File: config.mk
export PLATFORM = asap7
export DESIGN_NAME = agc_parity_sreg_unit_flat
export DESIGN_NICKNAME = d
export VERILOG_FILES = /design/src/rtl/agc_parity_sreg_unit_pkg.sv /design/src/rtl/agc_parity_sreg_unit_if.sv /design/src/rtl/agc_parity_sreg_unit_ead.sv /design/src/rtl/agc_parity_sreg_unit.sv /design/src/flat_wrapper.sv
export SDC_FILE = /design/constraint.sdc
export NUM_CORES = 1
export LEC_CHECK = 0
export ABC_AREA = 0
export BUFFER_PORTS_ARGS = -buffer_cell BUFx2_ASAP7_75t_R
export CAP_MARGIN = 20
export CORE_MARGIN = 0.5
export CORE_UTILIZATION = 56
export CORNER = WC
export DETAILED_ROUTE_END_ITERATION = 10
export GPL_TIMING_DRIVEN = 0
export HOLD_SLACK_MARGIN = 10.0
export PLACE_DENSITY = 0.91
export SYNTH_ARGS = -nofsm -noshare
export SYNTH_HDL_FRONTEND = slang
export SYNTH_SLANG_ARGS = --single-unit
File: constraint.sdc
# times in ps, capacitances in fF
create_clock -name CLOCK -period 898 [get_ports CLOCK]
set_clock_uncertainty 20 [all_clocks]
set_input_delay 89.8 -clock CLOCK [delete_from_list [all_inputs] [get_ports CLOCK]]
set_output_delay 89.8 -clock CLOCK [all_outputs]
set_load 5 [all_outputs]
File: src/rtl/agc_parity_sreg_unit_pkg.sv
// Shared definitions for the S-register / G-parity unit: default widths,
// erasable address-map boundaries and the parity-check sequencer states.
package agc_parity_pkg;

  localparam int unsigned DEF_DATA_W  = 15;
  localparam int unsigned DEF_ADDR_W  = 12;
  localparam int unsigned DEF_EBANK_W = 3;
  localparam int unsigned DEF_CNT_W   = 8;

  // Erasable map: 0o0000-0o1377 fixed-erasable banks 0-2, 0o1400-0o1777 switched
  localparam logic [31:0] EB_SWITCHED_BASE = 32'o1400;
  localparam logic [31:0] EB_LIMIT         = 32'o2000;
  localparam logic [31:0] LOWREG_LIMIT     = 32'd8;

  typedef enum logic [1:0] {
    ST_IDLE   = 2'd0,
    ST_LOADED = 2'd1,
    ST_CHECK  = 2'd2
  } seq_state_t;

endpackage

File: src/rtl/agc_parity_sreg_unit_if.sv
// Bus bundle between the write-bus/memory logic and the S/G parity unit.
// err_cnt exists only when AGC_PARITY_ERRCNT_EN is defined.
interface agc_parity_sreg_unit_if
  import agc_parity_pkg::*;
#(
  parameter int unsigned DATA_W  = DEF_DATA_W,
  parameter int unsigned ADDR_W  = DEF_ADDR_W,
  parameter int unsigned EBANK_W = DEF_EBANK_W,
  parameter int unsigned CNT_W   = DEF_CNT_W
);

  logic                 gojam;
  logic [DATA_W-1:0]    wl;
  logic                 ws;
  logic                 wg;
  logic                 mem_rd;
  logic [DATA_W-1:0]    mem_data;
  logic                 mem_par;
  logic [EBANK_W-1:0]   ebank;
  logic                 chk_en;
  logic                 alarm_clr;

  logic [ADDR_W-1:0]    s;
  logic                 s_lowreg;
  logic [EBANK_W+7:0]   ead;
  logic [DATA_W-1:0]    g;
  logic                 g_par;
  logic                 g_nzero;
  logic                 par_alarm;
`ifdef AGC_PARITY_ERRCNT_EN
  logic [CNT_W-1:0]     err_cnt;
`endif

  modport master (
    output gojam, wl, ws, wg, mem_rd, mem_data, mem_par, ebank, chk_en, alarm_clr,
`ifdef AGC_PARITY_ERRCNT_EN
    input  err_cnt,
`endif
    input  s, s_lowreg, ead, g, g_par, g_nzero, par_alarm
  );

  modport slave (
    input  gojam, wl, ws, wg, mem_rd, mem_data, mem_par, ebank, chk_en, alarm_clr,
`ifdef AGC_PARITY_ERRCNT_EN
    output err_cnt,
`endif
    output s, s_lowreg, ead, g, g_par, g_nzero, par_alarm
  );

endinterface

File: src/rtl/agc_parity_sreg_unit_ead.sv
// Combinational S/ebank -> effective erasable address and central-register flag.
// Shared with the fixed-bank successor unit.
module agc_ead_decode
  import agc_parity_pkg::*;
#(
  parameter int unsigned ADDR_W  = DEF_ADDR_W,
  parameter int unsigned EBANK_W = DEF_EBANK_W
) (
  input  logic [ADDR_W-1:0]  i_s,
  input  logic [EBANK_W-1:0] i_ebank,
  output logic               o_lowreg,
  output logic [EBANK_W+7:0] o_ead
);

  logic [31:0] w_s_ext;

  // Widening first keeps the boundary compares valid even when ADDR_W is 10
  assign w_s_ext  = 32'(i_s);
  assign o_lowreg = (w_s_ext < LOWREG_LIMIT);

  // NOTE: every combinational output gets a default first so no path leaves it unassigned (no latch).
  always_comb begin
    o_ead = '0;
    if (w_s_ext < EB_LIMIT) begin
      if (w_s_ext >= EB_SWITCHED_BASE) begin
        o_ead = {i_ebank, i_s[7:0]};
      end else begin
        o_ead = {EBANK_W'(i_s[9:8]), i_s[7:0]};
      end
    end
  end

endmodule

File: src/rtl/agc_parity_sreg_unit.sv
// S address register, G register with odd parity and the 3-state parity-check
// sequencer driving a sticky alarm. Optional counter: AGC_PARITY_ERRCNT_EN.
module agc_parity_sreg_unit
  import agc_parity_pkg::*;
#(
  parameter int unsigned DATA_W  = DEF_DATA_W,
  parameter int unsigned ADDR_W  = DEF_ADDR_W,
  parameter int unsigned EBANK_W = DEF_EBANK_W,
  parameter int unsigned CNT_W   = DEF_CNT_W
) (
  input logic                   CLOCK,
  input logic                   rst,
  agc_parity_sreg_unit_if.slave bus
);

  logic [ADDR_W-1:0]  r_s;
  logic [DATA_W-1:0]  r_g;
  logic               r_g_par;
  logic               r_g_nzero;
  seq_state_t         r_state;
  logic               r_mismatch;
  logic               r_pending;
  logic               r_fault;
  logic               r_par_alarm;

  seq_state_t         w_state_nxt;
  logic               w_capture;
  logic               w_pending_nxt;
  logic               w_lowreg;
  logic [EBANK_W+7:0] w_ead;

  // NOTE: clocked state uses non-blocking assignments so every register samples pre-edge values.
  always_ff @(posedge CLOCK) begin
    if (rst || bus.gojam) begin
      r_s <= '0;
    end else if (bus.ws) begin
      r_s <= bus.wl[ADDR_W-1:0];
    end
  end

  always_ff @(posedge CLOCK) begin
    if (rst || bus.gojam) begin
      r_g       <= '0;
      r_g_par   <= 1'b0;
      r_g_nzero <= 1'b0;
    end else if (bus.mem_rd) begin
      r_g       <= bus.mem_data;
      r_g_par   <= bus.mem_par;
      r_g_nzero <= |bus.mem_data;
    end else if (bus.wg) begin
      r_g       <= bus.wl;
      r_g_par   <= ~^bus.wl;
      r_g_nzero <= |bus.wl;
    end
  end

  // A chk_en+mem_rd pair leaves an unchecked word in G, so CHECK returns to LOADED
  always_comb begin
    w_state_nxt   = r_state;
    w_capture     = 1'b0;
    w_pending_nxt = 1'b0;
    if (bus.gojam) begin
      w_state_nxt = ST_IDLE;
    end else begin
      unique case (r_state)
        ST_IDLE: begin
          if (bus.mem_rd) w_state_nxt = ST_LOADED;
        end
        ST_LOADED: begin
          if (bus.chk_en) begin
            w_state_nxt   = ST_CHECK;
            w_capture     = 1'b1;
            w_pending_nxt = bus.mem_rd;
          end else if (bus.mem_rd) begin
            w_state_nxt = ST_LOADED;
          end else if (bus.wg) begin
            w_state_nxt = ST_IDLE;
          end
        end
        ST_CHECK: begin
          if (bus.mem_rd || (r_pending && !bus.wg)) begin
            w_state_nxt = ST_LOADED;
          end else begin
            w_state_nxt = ST_IDLE;
          end
        end
        default: w_state_nxt = ST_IDLE;
      endcase
    end
  end

  always_ff @(posedge CLOCK) begin
    if (rst) begin
      r_state    <= ST_IDLE;
      r_pending  <= 1'b0;
      r_mismatch <= 1'b0;
      r_fault    <= 1'b0;
    end else begin
      r_state   <= w_state_nxt;
      r_pending <= w_pending_nxt;
      if (w_capture) begin
        r_mismatch <= ~^{r_g, r_g_par};
      end
      // gojam during CHECK drops the pending compare
      r_fault <= (r_state == ST_CHECK) && r_mismatch && !bus.gojam;
    end
  end

  always_ff @(posedge CLOCK) begin
    if (rst) begin
      r_par_alarm <= 1'b0;
    end else if (r_fault) begin
      r_par_alarm <= 1'b1;
    end else if (bus.alarm_clr) begin
      r_par_alarm <= 1'b0;
    end
  end

`ifdef AGC_PARITY_ERRCNT_EN
  logic [CNT_W-1:0] r_err_cnt;

  always_ff @(posedge CLOCK) begin
    if (rst) begin
      r_err_cnt <= '0;
    end else if (r_fault) begin
      if (bus.alarm_clr) begin
        r_err_cnt <= CNT_W'(1);
      end else if (r_err_cnt != '1) begin
        r_err_cnt <= r_err_cnt + CNT_W'(1);
      end
    end else if (bus.alarm_clr) begin
      r_err_cnt <= '0;
    end
  end

  assign bus.err_cnt = r_err_cnt;
`endif

  agc_ead_decode #(
    .ADDR_W  (ADDR_W),
    .EBANK_W (EBANK_W)
  ) u_ead_decode (
    .i_s      (r_s),
    .i_ebank  (bus.ebank),
    .o_lowreg (w_lowreg),
    .o_ead    (w_ead)
  );

  assign bus.s         = r_s;
  assign bus.s_lowreg  = w_lowreg;
  assign bus.ead       = w_ead;
  assign bus.g         = r_g;
  assign bus.g_par     = r_g_par;
  assign bus.g_nzero   = r_g_nzero;
  assign bus.par_alarm = r_par_alarm;

endmodule
File: src/flat_wrapper.sv
// flat-port wrapper written by rule: the top's interface ports become plain ports
module agc_parity_sreg_unit_flat import agc_parity_pkg::*;
#(
  parameter int unsigned DATA_W  = DEF_DATA_W,
  parameter int unsigned ADDR_W  = DEF_ADDR_W,
  parameter int unsigned EBANK_W = DEF_EBANK_W,
  parameter int unsigned CNT_W   = DEF_CNT_W
)
  (CLOCK, rst, bus_gojam, bus_wl, bus_ws, bus_wg, bus_mem_rd, bus_mem_data, bus_mem_par, bus_ebank, bus_chk_en, bus_alarm_clr, bus_s, bus_s_lowreg, bus_ead, bus_g, bus_g_par, bus_g_nzero, bus_par_alarm);
  agc_parity_sreg_unit_if #(.DATA_W(DATA_W), .ADDR_W(ADDR_W), .EBANK_W(EBANK_W), .CNT_W(CNT_W)) bus_i ();
  input logic CLOCK;
  input logic rst;
  input wire logic [$bits(bus_i.gojam)-1:0] bus_gojam;
  input wire logic [$bits(bus_i.wl)-1:0] bus_wl;
  input wire logic [$bits(bus_i.ws)-1:0] bus_ws;
  input wire logic [$bits(bus_i.wg)-1:0] bus_wg;
  input wire logic [$bits(bus_i.mem_rd)-1:0] bus_mem_rd;
  input wire logic [$bits(bus_i.mem_data)-1:0] bus_mem_data;
  input wire logic [$bits(bus_i.mem_par)-1:0] bus_mem_par;
  input wire logic [$bits(bus_i.ebank)-1:0] bus_ebank;
  input wire logic [$bits(bus_i.chk_en)-1:0] bus_chk_en;
  input wire logic [$bits(bus_i.alarm_clr)-1:0] bus_alarm_clr;
  output wire logic [$bits(bus_i.s)-1:0] bus_s;
  output wire logic [$bits(bus_i.s_lowreg)-1:0] bus_s_lowreg;
  output wire logic [$bits(bus_i.ead)-1:0] bus_ead;
  output wire logic [$bits(bus_i.g)-1:0] bus_g;
  output wire logic [$bits(bus_i.g_par)-1:0] bus_g_par;
  output wire logic [$bits(bus_i.g_nzero)-1:0] bus_g_nzero;
  output wire logic [$bits(bus_i.par_alarm)-1:0] bus_par_alarm;
  assign bus_i.gojam = bus_gojam;
  assign bus_i.wl = bus_wl;
  assign bus_i.ws = bus_ws;
  assign bus_i.wg = bus_wg;
  assign bus_i.mem_rd = bus_mem_rd;
  assign bus_i.mem_data = bus_mem_data;
  assign bus_i.mem_par = bus_mem_par;
  assign bus_i.ebank = bus_ebank;
  assign bus_i.chk_en = bus_chk_en;
  assign bus_i.alarm_clr = bus_alarm_clr;
  assign bus_s = bus_i.s;
  assign bus_s_lowreg = bus_i.s_lowreg;
  assign bus_ead = bus_i.ead;
  assign bus_g = bus_i.g;
  assign bus_g_par = bus_i.g_par;
  assign bus_g_nzero = bus_i.g_nzero;
  assign bus_par_alarm = bus_i.par_alarm;
  agc_parity_sreg_unit #(.DATA_W(DATA_W), .ADDR_W(ADDR_W), .EBANK_W(EBANK_W), .CNT_W(CNT_W)) u_core (.CLOCK(CLOCK), .rst(rst), .bus(bus_i));
endmodule
==> results.md <==
- The run finished with clean final reports.
- The number of global-route vias before repair was 2526.
- The synthesized netlist devotes 17.1% of its cell area to compound gates.
- Of the post-synthesis cell area, the dominant cell type holds 31.9%.
- The final critical delay including setup and external delays is 495 ps.
- The startpoint identified for the worst hold timing path is bus_alarm_clr.
- Global routing used 11.0% of the available tracks.
- For this run, the slowest stage of the critical path takes 90 ps.
- The dominant combinational cell family by area after synthesis is simple AND/OR/NAND/NOR gates.
- The first detailed-routing pass ran for 3 iterations.
- The maximum vdd drop is 0.674 mV.
- In this run the cell area of the synthesized design comes to 31.9 um^2.
- Setup repair after global routing left no endpoint under its margin.
- Counting distinct cell types in the post-synthesis netlist gives 22.
- The number of antenna cells inserted is 0.
- The tightest min-delay check is of the input pin to register type.
- The instance count of the mapped netlist is 273.
- The leading cell type by number of instances after synthesis is INVx1.
- The H-tree generated during clock tree synthesis spans 2 levels.
- The post-detailed-placement half-perimeter wirelength is 520 um.
- The number of routed nets with antenna violations is 0.
- The sort of element at the end of the critical path is an output port.
- After Yosys synthesis, full adders, half adders and majority gates account for 0% of the synthesized area.
- The endpoint of the most critical register-to-register path is u_core.r_mismatch$_SDFFE_PP0P_.
- Counting instances, the worst hold path has a depth of 3.
- The synthesized netlist devotes 22.1% of its cell area to simple gates.
- The top fanout value on the critical path is 10.
- STA classifies the critical path startpoint as a register.
- The maximum number of pins on one net before global-route repair is 11.
- The die covers 73.1 um^2.
- The synthesis warning total is 1.
- The largest total area in the synthesized netlist belongs to DFFHQNx1.
- In this run the tightest slew margin relative to its limit is 74.3%.
- Yosys attributes the largest share of cell area to DFFHQNx1 32%, XNOR2x2 13%, OA211x2 12%.
- The growth of design area from synthesis to finish is 25.8%.
- In this run the count of I/O pins placed on the die edge is 84.
- The combined buffer and inverter count along the critical path is 3.
- The share of synthesized flip-flops with an asynchronous set or reset is 0%.
- The xor-xnor portion of the synthesized cell area is 14.6%.
- The number of nets at the end of the flow is 404.
- The average wire per cell in the routed design is 1.50 um.
- After detailed routing, the number of remaining DRC violations is 0.
- For the pin with the worst max-slew slack, the measured transition is 82.3 ps.
- For this design the static power due to leakage is 514 nW.
- The endpoint required time on the critical path is 788 ps.
- The endpoint of the worst hold-timing path is u_core.bus.par_alarm$_SDFFE_PP0P_.
- From left edge to right edge, the die measures 8.55 um.
- Once the clock tree was built, the resizer swapped 0 gates to a different size.
- Routability-driven placement finished with a final weighted congestion of 0.531.
- The root buffer cell chosen for the clock tree is BUFx2.
- Grouping stages by cell kind, the critical path spends the most delay in buffers and inverters.
- The vertical extent of the die is 8.55 um.
- The total area inside the core boundary comes to 54.7 um^2.
- The global-route wire length before repair is 1040 um.
- The worst setup slack for register-to-register paths is 527 ps.
- The synthesized net count is 315.
- In this run, synthesis produced a sequential element count of 35.
- The number of buffers inserted by post-CTS setup repair is 0.
- The number of vias in the routed layout is 2511.
- In the finished design, the share of the clock period the worst path needs comes to 55.1%.
- Max-cap violations in this run came to 0.
- In this run the critical register-to-register path is launched from u_core.bus.g_par$_SDFFE_PP0P_.
- The most prevalent standard cell on the critical path is BUFx2.
- The number of hold violations in the final report was 0.
- Dividing total power by cell area gives a power density of 2270 nW/um^2.
- Counting every sink on the clock net gives 35.
- Setup violations remaining at the end of the flow were counted as 0.
- The core occupancy in the finished layout is 73.4%.
- Summed over all layers, the global routing overflow is 0.
- The max-slew violation count came to 0.
- Summing the sequential cell areas from Yosys gives 31.9% of the chip area.
- After synthesis, the most frequently instantiated cells are 50 x INVx1, 35 x DFFHQNx1, 32 x OA211x2.
- The post-route setup TNS is 0 ps.
- After clock tree synthesis, the clock-pin slew on the worst setup and hold paths is 49 ps.
- The maximum clock frequency is 2020 MHz.
- The average size of a mapped cell is 0.117 um^2.
- The category of the most critical setup path is register to output port.
- Wires add up to 625 um.
- For the worst flop-to-flop path, the logic depth is 5.
- After detailed routing, the number of vias per cell comes to 6.04.
- The number of placement rows is 27.
- TritonCTS built the clock tree.
- In this run, the number of DRC markers left after iteration 0 of detailed routing was 49.
- The leading register cell type out of synthesis is DFFHQNx1.
- The number of I/O port buffers is 81.
- Data arrives at the worst endpoint at 385 ps.
- The signal on the critical path passes through AND2x2 -> BUFx2 -> OA211x2 -> BUFx2 -> BUFx2.
- The clock passes through at most 2 buffers.
- In this run, CTS created clock tree buffers numbering 5.
- The ratio of cells with drive above 1 in the final layout is 58.6%.
- The starting density of the core is 58.4%.
- The clock latency on the worst-skew pair is 78 ps.
- The slowest stage of the critical path belongs to the cell DFFHQNx1.
- After clock tree synthesis, the flow added hold-fix buffers numbering 1.
cell type report:
class | instances | area, um^2
buffer | 32 | 2.38
sequential | 35 | 10.2
inverter | 50 | 2.19
timing repair buffer | 82 | 5.98
clock buffer | 7 | 0.685
multi-input combinational | 156 | 17.2
fill | 314 | 14.5
tap | 54 | 1.57
layout by cell type, fill, tap and decap left out:
master | netlist | layout
NAND2x1 | 24 | 24
AO21x1 | 13 | 13
OA21x2 | 3 | 3
BUFx10 | 0 | 1
NOR2x1 | 7 | 7
AO22x1 | 1 | 1
AND2x2 | 25 | 25
OR5x1 | 2 | 2
BUFx5 | 1 | 1
AND3x1 | 2 | 2
BUFx4f | 0 | 1
XNOR2x2 | 25 | 25
BUFx2 | 31 | 118
AND4x1 | 2 | 2
OR3x1 | 4 | 4
NAND3x1 | 1 | 1
OR4x1 | 8 | 8
OR4x2 | 1 | 1
DFFHQNx1 | 35 | 35
INVx1 | 50 | 50
XOR2x2 | 4 | 4
AND5x1 | 1 | 1
AO22x2 | 1 | 1
OA211x2 | 32 | 32
worst min-delay path: cells and delay by family:
kind | cells | cell delay [ps]
AO/OA/AOI/OAI | 1 | 28
buffers and inverters | 1 | 19
AND/OR/NAND/NOR | 1 | 12
registers in the layout, indices dropped and copies added, names as in the netlist:
name and flops:
u_core.bus.g_par 1, u_core.bus.s 12, u_core.r_pending 1, u_core.r_mismatch 1
u_core.bus.g_nzero 1, u_core.bus.g 15, u_core.bus.par_alarm 1, u_core.r_fault 1
u_core.r_state 2
worst max path at each step:
stage	startpoint	end	slack [ps]	cells past startpoint
floorplan	bus_wl[9]	u_core.bus.g_nzero$_SDFFE_PP0P_	520	5
CTS	u_core.bus.s[11]$_SDFFE_PP0P_	bus_ead[9]	400	5
detailed placement	bus_wl[9]	u_core.bus.g_nzero$_SDFFE_PP0P_	474	6
global placement	bus_wl[9]	u_core.bus.g_nzero$_SDFFE_PP0P_	476	6
finish	u_core.bus.s[11]$_SDFFE_PP0P_	bus_ead[9]	403	5
global route	u_core.bus.s[11]$_SDFFE_PP0P_	bus_ead[9]	390	5
where the power goes:
part | leakage, nW | internal (mW) | switching [mW]
Clock | 10.8 | 0.00967 | 0.0117
Combinational | 411 | 0.0170 | 0.0136
Sequential | 92.8 | 0.0378 | 0.00102
kinds of logic (layout without fill, tap and decap cells):
logic type | after synthesis | in the layout
buffers and inverters | 82 | 171
AOI/OAI and AO/OA | 50 | 50
xor gates and xnor gates | 29 | 29
and+or+nand+nor | 77 | 77
DFF | 35 | 35
through the flow:
step | power [mW] | setup WS (ps) | cell area, um^2 | hold WS (ps) | instances
after floorplan | 0.0643 | 520 | 31.9 | 64.7 | 273
after global placement | 0.0711 | 476 | 39.4 | 70.2 | 408
after detailed placement | 0.0713 | 474 | 39.4 | 71.4 | 408
after CTS | 0.0916 | 400 | 40.2 | 22.7 | 416
after global routing | 0.0934 | 390 | 40.2 | 21.5 | 416
final | 0.0913 | 403 | 40.2 | 22.6 | 416
metal layers:
| metal | wire length (um) | global-route usage, % |
|---|---|---|
| M2 | 224 | 22.3 |
| M3 | 301 | 22.4 |
| M4 | 69 | 4.51 |
| M5 | 29 | 3.97 |
| M6 | 0 | 0 |
| M7 | 0 | 0 |
Note: power is estimated with default switching activity, not from simulation.
